**src/rtl/mips_lsu_pkg.sv**
```systemverilog
// -----------------------------------------------------------------------------
// mips_lsu_pkg
// Shared types and helpers for the MIPS load/store unit.
//   lsu_op_t    : 3-bit request operation code (LB..SW)
//   lsu_state_t : control FSM states
//   is_load / is_store / is_legal_op / is_misaligned : request classification
// -----------------------------------------------------------------------------
package mips_lsu_pkg;

  localparam int unsigned XLEN = 32;

  typedef enum logic [2:0] {
    LB  = 3'd0,
    LBU = 3'd1,
    LH  = 3'd2,
    LHU = 3'd3,
    LW  = 3'd4,
    SB  = 3'd5,
    SH  = 3'd6,
    SW  = 3'd7
  } lsu_op_t;

  typedef enum logic [2:0] {
    ST_IDLE   = 3'd0,
    ST_LOAD   = 3'd1,
    ST_RMW_RD = 3'd2,
    ST_WRITE  = 3'd3,
    ST_RESP   = 3'd4
  } lsu_state_t;

  function automatic logic is_load(input lsu_op_t op);
    return op inside {LB, LBU, LH, LHU, LW};
  endfunction

  function automatic logic is_store(input lsu_op_t op);
    return op inside {SB, SH, SW};
  endfunction

  // Every 3-bit code is assigned today; this keeps the error path meaningful
  // if the op field is ever widened.
  function automatic logic is_legal_op(input lsu_op_t op);
    return is_load(op) || is_store(op);
  endfunction

  // Halfwords need an even address, words a multiple of four.
  function automatic logic is_misaligned(input lsu_op_t op, input logic [1:0] addr_lo);
    logic mis;
    mis = 1'b0;
    case (op)
      LH, LHU, SH: mis = addr_lo[0];
      LW, SW:      mis = (addr_lo != 2'b00);
      default:     mis = 1'b0;
    endcase
    return mis;
  endfunction

endpackage

```
**src/rtl/mips_lsu_align.sv**
```systemverilog
// -----------------------------------------------------------------------------
// mips_lsu_align
// Purely combinational big-endian lane logic for the load/store unit.
//   op          : operation being executed
//   addr_lo     : low two address bits (lane select)
//   rdata       : word read from the data RAM
//   wdata       : store data from the core (low byte / low half used)
//   load_result : selected byte/half/word, sign- or zero-extended
//   merged_word : rdata with the addressed byte/half replaced by wdata
//                 (for SW this is simply wdata)
// Lane 0 is the most significant byte, so the shift for byte lane k is
// (3-k)*8, and half lane addr[1]=0 lives in bits 31:16.
// -----------------------------------------------------------------------------
module mips_lsu_align
  import mips_lsu_pkg::*;
(
  input  lsu_op_t     op,
  input  logic [1:0]  addr_lo,
  input  logic [31:0] rdata,
  input  logic [31:0] wdata,
  output logic [31:0] load_result,
  output logic [31:0] merged_word
);

  logic [4:0]  byte_shift;
  logic [4:0]  half_shift;
  logic [7:0]  byte_val;
  logic [15:0] half_val;
  logic [31:0] byte_mask;
  logic [31:0] half_mask;

  // (3-k)*8 equals (~k)*8 for a 2-bit k.
  assign byte_shift = {~addr_lo, 3'b000};
  assign half_shift = {~addr_lo[1], 4'b0000};

  assign byte_val  = 8'(rdata >> byte_shift);
  assign half_val  = 16'(rdata >> half_shift);
  assign byte_mask = 32'h0000_00FF << byte_shift;
  assign half_mask = 32'h0000_FFFF << half_shift;

  // NOTE: every output of a combinational block gets a default before the
  // case, so no path leaves it unassigned and no latch is inferred.
  always_comb begin
    load_result = '0;
    case (op)
      LB:      load_result = {{24{byte_val[7]}}, byte_val};
      LBU:     load_result = {24'h0, byte_val};
      LH:      load_result = {{16{half_val[15]}}, half_val};
      LHU:     load_result = {16'h0, half_val};
      LW:      load_result = rdata;
      default: load_result = '0;
    endcase
  end

  always_comb begin
    merged_word = wdata;
    case (op)
      SB:      merged_word = (rdata & ~byte_mask) | (32'(wdata[7:0])  << byte_shift);
      SH:      merged_word = (rdata & ~half_mask) | (32'(wdata[15:0]) << half_shift);
      default: merged_word = wdata;
    endcase
  end

endmodule

```
**src/rtl/mips_lsu.sv**
```systemverilog
// -----------------------------------------------------------------------------
// mips_lsu
// Load/store unit between the MIPS memory stage and a combinational-read,
// single-cycle-write data RAM without byte enables.
//   clk, reset_n        : clock, synchronous active-low reset
//   req_valid/req_ready : request handshake (accept when both high)
//   req_op/addr/wdata   : operation, byte address, store data
//   resp_valid          : one-cycle response pulse
//   resp_rdata/resp_err : extended load data (0 for stores/errors), error flag
//   data_address        : word-aligned RAM address (held between accesses)
//   data_read/write     : RAM strobes, never both high
//   data_writedata      : RAM write data
//   data_readdata       : combinational RAM read data
// Loads and SW take one RAM cycle; SB/SH read the word, merge the new lane
// and write it back. Misaligned or illegal requests answer with resp_err
// without touching the RAM.
// -----------------------------------------------------------------------------
module mips_lsu
  import mips_lsu_pkg::*;
(
  input  logic        clk,
  input  logic        reset_n,
  input  logic        req_valid,
  output logic        req_ready,
  input  logic [2:0]  req_op,
  input  logic [31:0] req_addr,
  input  logic [31:0] req_wdata,
  output logic        resp_valid,
  output logic [31:0] resp_rdata,
  output logic        resp_err,
  output logic [31:0] data_address,
  output logic        data_read,
  output logic        data_write,
  output logic [31:0] data_writedata,
  input  logic [31:0] data_readdata
);

  lsu_state_t  state_q, state_d;
  lsu_op_t     op_q, op_d;
  logic [31:0] addr_q, addr_d;
  logic [31:0] wdata_q, wdata_d;

  logic        req_ready_q, req_ready_d;
  logic        resp_valid_q, resp_valid_d;
  logic        resp_err_q, resp_err_d;
  logic [31:0] resp_rdata_q, resp_rdata_d;
  logic [31:0] data_address_q, data_address_d;
  logic        data_read_q, data_read_d;
  logic        data_write_q, data_write_d;
  logic [31:0] data_writedata_q, data_writedata_d;

  lsu_op_t     req_op_e;
  logic        accept;
  logic [31:0] load_result;
  logic [31:0] merged_word;

  assign req_op_e = lsu_op_t'(req_op);
  assign accept   = req_valid && req_ready_q;

  mips_lsu_align u_align (
    .op          (op_q),
    .addr_lo     (addr_q[1:0]),
    .rdata       (data_readdata),
    .wdata       (wdata_q),
    .load_result (load_result),
    .merged_word (merged_word)
  );

  always_comb begin
    state_d          = state_q;
    op_d             = op_q;
    addr_d           = addr_q;
    wdata_d          = wdata_q;
    resp_err_d       = resp_err_q;
    resp_rdata_d     = resp_rdata_q;
    data_address_d   = data_address_q;
    data_writedata_d = data_writedata_q;

    case (state_q)
      ST_IDLE: begin
        if (accept) begin
          op_d    = req_op_e;
          addr_d  = req_addr;
          wdata_d = req_wdata;
          if (!is_legal_op(req_op_e) || is_misaligned(req_op_e, req_addr[1:0])) begin
            // Straight to the response; the RAM address is left untouched.
            state_d      = ST_RESP;
            resp_err_d   = 1'b1;
            resp_rdata_d = '0;
          end else begin
            data_address_d = {req_addr[31:2], 2'b00};
            if (is_load(req_op_e)) begin
              state_d = ST_LOAD;
            end else if (req_op_e == SW) begin
              state_d          = ST_WRITE;
              data_writedata_d = req_wdata;
            end else begin
              state_d = ST_RMW_RD;
            end
          end
        end
      end

      ST_LOAD: begin
        state_d      = ST_RESP;
        resp_err_d   = 1'b0;
        resp_rdata_d = load_result;
      end

      ST_RMW_RD: begin
        state_d          = ST_WRITE;
        data_writedata_d = merged_word;
      end

      ST_WRITE: begin
        state_d      = ST_RESP;
        resp_err_d   = 1'b0;
        resp_rdata_d = '0;
      end

      ST_RESP: begin
        state_d = ST_IDLE;
      end

      default: begin
        state_d = ST_IDLE;
      end
    endcase

    // Outputs are registered, so they are decoded from the state being
    // entered rather than the current one.
    req_ready_d  = (state_d == ST_IDLE);
    data_read_d  = (state_d == ST_LOAD) || (state_d == ST_RMW_RD);
    data_write_d = (state_d == ST_WRITE);
    resp_valid_d = (state_d == ST_RESP);
  end

  // NOTE: sequential state uses non-blocking assignments so every flop
  // samples the pre-edge values, independent of statement order.
  always_ff @(posedge clk) begin
    if (!reset_n) begin
      state_q          <= ST_IDLE;
      op_q             <= LB;
      addr_q           <= '0;
      wdata_q          <= '0;
      req_ready_q      <= 1'b0;
      resp_valid_q     <= 1'b0;
      resp_err_q       <= 1'b0;
      resp_rdata_q     <= '0;
      data_address_q   <= '0;
      data_read_q      <= 1'b0;
      data_write_q     <= 1'b0;
      data_writedata_q <= '0;
    end else begin
      state_q          <= state_d;
      op_q             <= op_d;
      addr_q           <= addr_d;
      wdata_q          <= wdata_d;
      req_ready_q      <= req_ready_d;
      resp_valid_q     <= resp_valid_d;
      resp_err_q       <= resp_err_d;
      resp_rdata_q     <= resp_rdata_d;
      data_address_q   <= data_address_d;
      data_read_q      <= data_read_d;
      data_write_q     <= data_write_d;
      data_writedata_q <= data_writedata_d;
    end
  end

  assign req_ready      = req_ready_q;
  assign resp_valid     = resp_valid_q;
  assign resp_err       = resp_err_q;
  assign resp_rdata     = resp_rdata_q;
  assign data_address   = data_address_q;
  assign data_read      = data_read_q;
  // Gated directly by reset so an in-flight write is dropped the moment
  // reset is asserted, not one edge later.
  assign data_write     = data_write_q & reset_n;
  assign data_writedata = data_writedata_q;

endmodule
```
**config.mk**
```make
export PLATFORM = ihp-sg13g2
export DESIGN_NAME = mips_lsu
export DESIGN_NICKNAME = d
export VERILOG_FILES = /design/src/rtl/mips_lsu_pkg.sv /design/src/rtl/mips_lsu_align.sv /design/src/rtl/mips_lsu.sv
export SDC_FILE = /design/constraint.sdc
export NUM_CORES = 1
export LEC_CHECK = 0
export ABC_AREA = 1
export BUFFER_PORTS_ARGS = -buffer_cell sg13g2_buf_2
export CORE_AREA = 24 24 139 256
export DETAILED_ROUTE_END_ITERATION = 10
export DIE_AREA = 0 0 163 280
export HOLD_SLACK_MARGIN = 0.08
export PLACE_DENSITY_LB_ADDON = 0.05
export SKIP_CTS_REPAIR_TIMING = 1
export SYNTH_ARGS = -nofsm -noshare
export SYNTH_HDL_FRONTEND = slang
export SYNTH_SLANG_ARGS = --single-unit
```
**constraint.sdc**
```tcl
create_clock -name clk -period 1.85 [get_ports clk]
set_input_delay 0.0925 -clock clk [delete_from_list [all_inputs] [get_ports clk]]
set_output_delay 0.0925 -clock clk [all_outputs]
set_load 0.05 [all_outputs]
```
==> results of run 1 <==
## worst reg2reg max path, stage by stage (launching register included)
cell and delay, ns:
sg13g2_dfrbpq_1 0.19, sg13g2_nor2_2 0.08, sg13g2_nand2_2 0.07, sg13g2_nor2_2 0.15
sg13g2_inv_2 0.12, sg13g2_nor2_1 0.28, sg13g2_buf_2 0.21, sg13g2_buf_2 0.15
sg13g2_o21ai_1 0.08, sg13g2_a21oi_1 0.09
## layer usage
layer,share of wire (%),up-vias,GRT usage (%)
Metal3,41,391,16.3
Metal1,-,4342,-
Metal4,8.3,4,1.22
Metal2,51,3983,27.4
Metal5,0.027,-,0
## layout by cell type, fill, tap and decap left out
| cell type | n |
|---|---|
| sg13g2_buf_2 | 211 |
| sg13g2_inv_2 | 6 |
| sg13g2_buf_8 | 34 |
| sg13g2_nand2_2 | 11 |
| sg13g2_nand2b_2 | 9 |
| sg13g2_o21ai_1 | 94 |
| sg13g2_a21oi_1 | 114 |
| sg13g2_buf_16 | 16 |
| sg13g2_nor3_2 | 2 |
| sg13g2_tielo | 2 |
| sg13g2_tiehi | 138 |
| sg13g2_nand4_1 | 2 |
| sg13g2_nor2b_1 | 12 |
| sg13g2_a22oi_1 | 18 |
| sg13g2_a21o_1 | 7 |
| sg13g2_nor2b_2 | 2 |
| sg13g2_xnor2_1 | 1 |
| sg13g2_buf_1 | 82 |
| sg13g2_dlygate4sd3_1 | 94 |
| sg13g2_nand2_1 | 286 |
| sg13g2_nor3_1 | 2 |
| sg13g2_nand2b_1 | 25 |
| sg13g2_inv_4 | 1 |
| sg13g2_inv_1 | 99 |
| sg13g2_nor2_2 | 7 |
| sg13g2_nor2_1 | 101 |
| sg13g2_buf_4 | 2 |
| sg13g2_dfrbpq_1 | 138 |
| sg13g2_nand3_1 | 49 |
## flip-flops by register name (all words and copies together) (netlist names), 2 cells and up
signal          count
resp_rdata         32
data_address       30
data_writedata     32
wdata_q            32
addr_q              2
op_q                3
state_q             3
## kinds of logic after synthesis
logic type	share of synthesized area, %
buffers and inverters	8.82
other	0.102
and+or+nand+nor	28.2
AOI/OAI and AO/OA	15.3
DFF	47.5
xor gates and xnor gates	0.102
## per-stage QoR
step           power, mW  utilization [%]  setup WS, ns  cell area, um2
6_report            9.22             77.5         0.152           20200
5_1_grt             9.51             77.5       0.00999           20200
2_1_floorplan       5.03                -         0.553           15200
3_3_place_gp        5.35             65.6         0.372           17100
4_1_cts             9.08             71.6         0.318           18600
3_5_place_dp        5.37             65.6         0.331           17100
## worst paths after layout
path | start | end | cells past startpoint
worst max register to register | state_q[2] | data_address[18] | 9
worst min register to register | resp_rdata[6] | resp_rdata[6] | 2
worst min-delay path | req_valid | op_q[2] | 6
worst max-delay path | reset_n | data_write | 9
## cell type report
| cell class | count | share of cell area (%) |
|---|---|---|
| clock inverters | 10 | 0.270 |
| repair buffers | 390 | 20.3 |
| inverters | 96 | 2.67 |
| flip-flops and latches | 138 | 33.5 |
| clock buffers | 49 | 7.46 |
| multi-input cells | 742 | 30.7 |
| tie cells | 140 | 5.04 |
## report_power, final
| group | internal (mW) | switching, mW |
|---|---|---|
| logic | 0.424 | 0.734 |
| clock network | 2.58 | 1.14 |
| registers | 4.27 | 0.0760 |
| total | 7.27 | 1.95 |
==> impl_results.md, run 1 <==
- Cell family with the largest share of critical-path delay: buffers and inverters
- Most numerous cell types in the synthesized netlist: sg13g2_nand2_1 (286), sg13g2_dfrbpq_1 (138), sg13g2_a21oi_1 (114)
- Maximum number of pins on one net before global-route repair: 17
- Worst path cell trace: dlygate4sd3_1 > buf_2 > buf_2 > buf_1 > buf_1 > buf_1 > nand2_1 > inv_1 > buf_2
- Number of buffers created by CTS: 49
- Tapcell count: 0
- Router iterations before antenna repair: 4
- Fill cell count: 1125
- Critical path class: primary input to primary output
- Final period util: 91.8%
- RSZ-0062 raised after global routing: no
- Count of buffers inserted at the top-level ports: 200
- Clock latency on the worst-skew pair: roughly 0.37 ns
- Metal3 wire len: ~17 mm
- Horizontal die dimension: 163 um
- Root Buffer: sg13g2_buf_8
- Run status: finished with violations
- Total of max-cap violations: 0
- Routed length per instance: 26.0 um
- GRT Resource Usage Total: between 10 and 15%
- Initial antenna violation count: 0
- Post-synthesis sequential area ratio: 47.5%
- Total grt overflow: 0
- Share of Yosys cell area claimed by the top area cell type: 47.5%
- Core box area: approximately 26000 um2
- Failing checks: max-fanout violations
- Unique masters post-synth: 27
- Global-route wire length before repair: 55.0 mm
- Multi-input gate area: roughly 6200 um2
- Row Count: 60
- Number of non-filler instances in the completed layout: 1565
- Post-Syn Area per Cell: 13.6 um2
- Area enclosed by the die boundary: 45600 um2
- RePlAce Congestion: 0.563
- Worst path required time: between 1.5 and 2 ns
- Vias per cell: 5.57
- Peak Freq: between 500 and 600 MHz
- Highest-delay cell along the critical path: sg13g2_dlygate4sd3_1
- Proportion of layout cells with a drive suffix above 1: just under 20%
- Type of element launching the critical path: primary input
- Post-CTS clock slew at the launch and capture registers of the worst setup and hold paths: about 0.03 ns
- Number of nets in the final layout: roughly 1.7k
- Number of buffer and inverter stages on the critical path: 8
- Clock period minus final worst setup slack: 1.70 ns
- Top FF cell, synth: sg13g2_dfrbpq_1
- Number of max-fanout violations in the final report: 1
- Starting DRT DRC Count: 580
- Antenna diodes: 0
- Gate Count Post-Synth: 1045
- Post-synthesis instance area: 14200 um2
- Sort of element at the end of the critical path: primary output
- Residual DRC count: 0
- Delay of the slowest critical-path stage: 0.34 ns
- Biggest fanout along the worst timing path: 8
- Flip-flop and latch area: 6760 um2
- Min-delay worst type: primary input to flop
- Max H-tree Level: 5
- Largest clock skew in the final design: 0.00969 ns
- Critical path arrival: 1.61 ns
- Slew @ Worst Pin: about 0.42 ns
- Hold violation total from the final report: 0
- Final-report max-slew violation count: 0
- Worst Hold Margin: ~0.095 ns
- Wire length after detailed routing: 40.6 mm
- Final ANT Viol Nets: 0
- Total number of vias: 8720
- Peak VDD IR: 25.0 mV
- Number of clock sinks: 138
- Maximum buffer depth of the clock tree: 3
- Largest cells by area after synthesis: sg13g2_dfrbpq_1 (48%), sg13g2_nand2_1 (15%), sg13g2_a21oi_1 (7.3%), sg13g2_o21ai_1 (6.0%), sg13g2_nor2_1 (5.2%)
- Leakage: 524 nW
- Total routed wire length on the Metal2 layer: approximately 20 mm
- Total instance count after detailed placement: 1412
- Count leader, synth: sg13g2_nand2_1
- Power density relative to cell area: 457 nW/um2
- Clock tree from TritonCTS: done
- Relative slew slack: just over 80%
- Via count of the first global-routing pass: ~7.9k
- #FFs+latches synth: 138
- Library cell occupying the most area in the post-synthesis netlist: sg13g2_dfrbpq_1
- Wire length on Metal4: 3.37 mm
- Overall die height: ~280 um
- Initial core utilization: 54.7%
- Synth-to-layout area growth: 41.7%
- Count of warnings emitted by yosys: 1
- HPWL after DPL: 30.3 mm
- FF-to-FF setup slack: 0.30 ns
- Total Negative Setup Slacks: 0 ns
- Number of setup violations in the final report: 0
- Number of ports placed on the die boundary: 203
(Power assumes the default switching activity.)
==> run 2, diff against run 1 <==
- ABC_AREA: 1 -> not set
- CORE_AREA: 24 24 139 256 -> 24 24 163 304
- DIE_AREA: 0 0 163 280 -> 0 0 187 328
==> impl_results.md, run 2 <==
- Worst path cell trace: or2_1 > nor3_1 > buf_1 > buf_2 > buf_1 > buf_1 > nand2b_1 > a21oi_1
- Root Buffer: sg13g2_buf_8
- Via count of the first global-routing pass: about 7.0k
- Type of element launching the critical path: flop
- Run status: finished with violations
- Placed standard-cell area: 16200 um2
- Failing checks: max-fanout violations
- Maximum buffer depth of the clock tree: 3
- Clock period minus final worst setup slack: 1.61 ns
- Tapcell count: 0
- Count leader, synth: sg13g2_dfrbpq_1
- Count of warnings emitted by yosys: 1
- Horizontal die dimension: 187 um
- Cell family with the largest share of critical-path delay: buffers and inverters
- Gate Count Post-Synth: 779
- Peak VDD IR: 8.43 mV
- Synth-to-layout area growth: 46.5%
- RSZ-0062 raised after global routing: no
- Hold violation total from the final report: 0
- Count of buffers inserted at the top-level ports: 200
- Fill cell count: 2198
- Maximum number of pins on one net before global-route repair: 17
- Unique masters post-synth: 32
- Critical path class: flop to flop
- Most repeated library cell on the critical path: sg13g2_buf_1
- Total grt overflow: 0
- Final ANT Viol Nets: 0
- Sort of element at the end of the critical path: flop
- Initial antenna violation count: 0
- Highest-delay cell along the critical path: sg13g2_nor3_1
- Number of clock sinks: 138
- Number of ports placed on the die boundary: between 200 and 250
- Post-CTS clock slew at the launch and capture registers of the worst setup and hold paths: 0.03 ns
- Number of nets in the final layout: 1387
- Total number of vias: 7284
- Total Negative Setup Slacks: 0 ns
- Antenna diodes: 0
- Final-report max-slew violation count: 0
- Area enclosed by the die boundary: 61300 um2
- Library cell occupying the most area in the post-synthesis netlist: sg13g2_dfrbpq_1
- Proportion of layout cells with a drive suffix above 1: 20.4%
- Total of max-cap violations: 0
- Fin worst setup slack: 0.235 ns
- Slew @ Worst Pin: 0.447 ns
- Residual DRC count: 0
- HPWL after DPL: between 30 and 40 mm
- Most frequent cells in the layout: sg13g2_buf_2 (203), sg13g2_dfrbpq_1 (138), sg13g2_tiehi (138), sg13g2_nand2_1 (103), sg13g2_dlygate4sd3_1 (101)
- Wire length after detailed routing: 39.8 mm
- Number of setup violations in the final report: 0
- Initial core utilization: 34.6%
- GRT Resource Usage Total: approximately 8.4%
- Commonest non-fill, non-tap cell in the layout: sg13g2_buf_2
- Peak Freq: 619 MHz
- Final instance area: 19400 um2
- Starting DRT DRC Count: 382
- Largest clock skew in the final design: 0.00453 ns
- Max H-tree Level: 5
- Number of buffer and inverter stages on the critical path: 4
- Min-delay worst type: primary input to flop
- Clock tree from TritonCTS: done
- Worst Hold Margin: 0.266 ns
- Worst path required time: 2.10 ns
- Share of Yosys cell area claimed by the top area cell type: approximately half
- Leakage: 1310 nW
- Post-Syn Area per Cell: 17.0 um2
- Post-synthesis instance area: approximately 13000 um2
- Power density relative to cell area: 458 nW/um2
- Router iterations before antenna repair: 4
- Largest cells by area after synthesis: sg13g2_dfrbpq_1 (51%), sg13g2_nand2_1 (5.6%), sg13g2_mux2_1 (5.6%), sg13g2_a21oi_1 (5.3%), sg13g2_o21ai_1 (4.3%)
- Most numerous cell types in the synthesized netlist: sg13g2_dfrbpq_1 (138), sg13g2_nand2_1 (103), sg13g2_a21oi_1 (77)
- Core Util, Final: 50.7%
- Post-synthesis sequential area ratio: 51.0%
- Relative slew slack: 82.2%
- Number of max-fanout violations in the final report: 1
- Biggest fanout along the worst timing path: 8
- Global-route wire length before repair: 54.7 mm
- Overall die height: approximately 330 um
- Top FF cell, synth: sg13g2_dfrbpq_1
- Core box area: between 30000 and 40000 um2
- Critical path arrival: 1.87 ns
- Number of buffers created by CTS: 49
- Delay of the slowest critical-path stage: slightly below 0.3 ns
- Clock latency on the worst-skew pair: between 0.3 and 0.4 ns
- Setup slack after placement: 0.271 ns
- Routed length per instance: just over 30 um
- Row Count: 73
- RePlAce Congestion: 0.532
- #FFs+latches synth: 138
- Vias per cell: between 5 and 6
- Final period util: 87.3%
## run 2: changes by cell type after synthesis, sizes merged, moves of 37 or more
cell    before  now
nor2       108   24
mux2         0   41
and2         0   56
a221oi       0   39
inv         96   13
nand2      297  104
a21oi      114   77
## run 2: cells by family after synthesis
kind of cell,Yosys count,share of synthesized area [%]
simple gates,281,18.3
compound gates,224,17.7
flops,138,51.0
xor+xnor,2,0.219
buf+inv,83,4.64
other cells,2,0.110
mux,49,7.92
## run 2: final timing paths
path	startpoint	endpoint	slack, ns	cells past startpoint
setup reg to reg	state_q[2]	wdata_q[18]	0.24	8
hold / removal	req_wdata[30]	wdata_q[30]	0.27	4
setup / recovery	state_q[2]	wdata_q[18]	0.24	8
hold reg to reg	resp_rdata[28]	resp_rdata[28]	0.28	2
## run 2: final cells by class
| type | instances | area, um2 | area share (%) |
|---|---|---|---|
| clock inverters | 10 | 54.4 | 0.280 |
| clock buffers | 49 | 1500 | 7.75 |
| multi-input cells | 556 | 5860 | 30.2 |
| inverters | 13 | 72.6 | 0.374 |
| flip-flops and latches | 138 | 6760 | 34.8 |
| tie cells | 140 | 1020 | 5.23 |
| repair buffers | 387 | 4150 | 21.4 |
## run 2: worst min-delay path, delay by kind of cell
| kind | cells | cell delay [ns] |
|---|---|---|
| AOI/OAI and AO/OA | 1 | 0.05 |
| buffers and inverters | 2 | 0.44 |
| and+or+nand+nor | 1 | 0.03 |
## run 2: per-layer routing
| metal | track usage (%) | up-vias | routed length (um) |
|---|---|---|---|
| Metal2 | 21.2 | 3339 | 21100 |
| Metal1 | - | 3775 | - |
| Metal3 | 12.8 | 170 | 17000 |
| Metal4 | 0.504 | 0 | 1590 |
| Metal5 | 0 | - | 0 |
## run 2: through the flow
step	total power, mW	instances
4_1_cts	8.81	1192
5_1_grt	9.19	1293
2_1_floorplan	4.78	917
3_3_place_gp	5.09	1133
3_5_place_dp	5.09	1133
6_report	8.89	1293
## run 2: power by group
group	total (mW)	internal, mW	switching [mW]
combinational	0.938	0.421	0.517
clock	3.70	2.58	1.12
sequential	4.25	4.19	0.0578
total	8.89	7.19	1.70
==> run 3, diff against run 2 <==
==> constraint.sdc (replaced) <==
create_clock -name clk -period 1.85 [get_ports clk]
set_input_delay 0.555 -clock clk [delete_from_list [all_inputs] [get_ports clk]]
set_output_delay 0.555 -clock clk [all_outputs]
set_load 0.05 [all_outputs]
==> impl_results.md, run 3 (synthesis results as in run 2) <==
- Clock latency on the worst-skew pair: ~0.38 ns
- Horizontal die dimension: 187 um
- RePlAce Congestion: 0.535
- Area enclosed by the die boundary: 61300 um2
- Run status: finished with violations
- Proportion of layout cells with a drive suffix above 1: a little under a quarter
- Initial antenna violation count: 0
- Synth-to-layout area growth: 36.1%
- Worst hold path stage count: 2
- Via count of the first global-routing pass: 7199
- Final-report max-slew violation count: 0
- Switching part of the total: 18.9%
- Peak VDD IR: 11.3 mV
- Switching power total: 1.66 mW
- Final ANT Viol Nets: 0
- Number of clock sinks: 138
- Most frequent cells in the layout: sg13g2_buf_2 (210), sg13g2_dfrbpq_1 (138), sg13g2_tiehi (138), sg13g2_nand2_1 (103), sg13g2_a21oi_1 (77)
- HPWL after DPL: ~32 mm
- Initial core utilization: 34.6%
- Root Buffer: sg13g2_buf_8
- Total of max-cap violations: 0
- Type of element launching the critical path: flop
- Start point of the worst hold path: resp_rdata[23]
- Antenna diodes: 0
- Multi-input gate area: around 5900 um2
- Failing checks: max-fanout violations
- Worst reg2reg path depth: 8
- Router iterations before antenna repair: 4
- Tapcell count: 0
- Relative slew slack: ~80%
- Max H-tree Level: 5
- Clock tree from TritonCTS: done
- Peak Freq: between 500 and 600 MHz
- Critical path arrival: 1.97 ns
- Number of setup violations in the final report: 0
- Launch instance of the worst register-to-register path: op_q[0]
- Count of buffers inserted at the top-level ports: 200
- Flip-flop and latch area: 6760 um2
- Residual DRC count: 0
- Total number of vias: 6942
- Number of non-filler instances in the completed layout: 1206
- Setup slack after placement: -0.0598 ns
- Clock period minus final worst setup slack: around 1.7 ns
- Row Count: 73
- Slew @ Worst Pin: 0.445 ns
- Relative contribution of the clock network to total power: a little over two fifths
- Fill cell count: 2370
- Fin worst setup slack: 0.136 ns
- Maximum number of pins on one net before global-route repair: 17
- Global-route wire length before repair: 54.9 mm
- Overall die height: 328 um
- Final instance area: 18000 um2
- Number of buffers created by CTS: 49
- Largest clock skew in the final design: ~0.0073 ns
- Post-CTS clock slew at the launch and capture registers of the worst setup and hold paths: roughly 0.030 ns
- Worst R2R End: data_writedata[4]
- Worst Hold Margin: 0.283 ns
- Placed standard-cell area: approximately 16000 um2
- RSZ-0062 raised after global routing: no
- Leakage: 1360 nW
- Endpoint with the worst hold slack: resp_rdata[23]
- Critical path class: flop to flop
- Hold violation total from the final report: 0
- Sequential power share: about half
- Final period util: 92.6%
- Routed length per instance: ~32 um
- Min-delay worst type: flop to flop
- Vias per cell: about 5.8
- Number of max-fanout violations in the final report: 1
- Commonest non-fill, non-tap cell in the layout: sg13g2_buf_2
- Number of nets in the final layout: 1300
- Combinational cell fraction of total power: 9.6%
- Wire length after detailed routing: 39.1 mm
- Internal power summed over all cells: 7.11 mW
- Core Util, Final: approximately 47%
- Maximum buffer depth of the clock tree: 3
- Total grt overflow: 0
- Power density relative to cell area: 486 nW/um2
- Number of ports placed on the die boundary: 203
- FF-to-FF setup slack: between 0.1 and 0.15 ns
- Starting DRT DRC Count: 439
- Total instance count after detailed placement: ~1.1k
- Worst path required time: between 2 and 2.5 ns
- Core box area: between 30000 and 40000 um2
- Sort of element at the end of the critical path: flop
- GRT Resource Usage Total: approximately 8.5%
- Biggest fanout along the worst timing path: 8
run 3: cell type report:
cell class	instances	share of cell area, %
clock buffers	49	8.34
repair buffers	300	15.3
inverters	13	0.403
multi-input cells	556	32.5
clock inverters	10	0.302
tie cells	140	5.64
flip-flops and latches	138	37.5
run 3: power groups by stage:
stage / logic [mW] / clock network, mW / registers [mW]
after floorplan: 0.408 / 0 / 4.37
after global placement: 0.839 / 0 / 4.28
after detailed placement: 0.840 / 0 / 4.29
after CTS: 0.843 / 3.73 / 4.25
after global routing: 0.917 / 3.87 / 4.26
final: 0.842 / 3.67 / 4.25
run 3: per-stage QoR:
| step | setup TNS, ns | power, mW |
|---|---|---|
| after floorplan | 0 | 4.78 |
| after global placement | -0.0793 | 5.12 |
| after detailed placement | -0.150 | 5.13 |
| after CTS | 0 | 8.82 |
| after global routing | 0 | 9.05 |
| final | 0 | 8.77 |
run 3: per-layer routing:
metal / routed length, um / global-route usage, % / vias up
Metal2: 20500 / 21.4 / 3193
Metal4: 1560 / 0.324 / 0
Metal1: - / - / 3588
Metal5: 0 / 0 / -
Metal3: 17100 / 13.0 / 161
run 3: worst max-delay path by stage:
stage / start / end / depth (start not counted)
3_5_place_dp: req_op[2] / data_writedata[9] / 9
4_1_cts: op_q[0] / data_writedata[4] / 8
5_1_grt: op_q[0] / data_writedata[4] / 8
3_3_place_gp: req_op[2] / data_writedata[13] / 9
6_report: op_q[0] / data_writedata[4] / 8
2_1_floorplan: reset_n / data_write / 3
run 3: worst max-delay path: stages, from the launching register on:
cell	delay, ns
sg13g2_dfrbpq_1	0.25
sg13g2_buf_1	0.18
sg13g2_nand2b_1	0.14
sg13g2_nand2_1	0.19
sg13g2_a22oi_1	0.12
sg13g2_buf_1	0.26
sg13g2_mux2_1	0.23
sg13g2_a21oi_1	0.13
sg13g2_o21ai_1	0.09
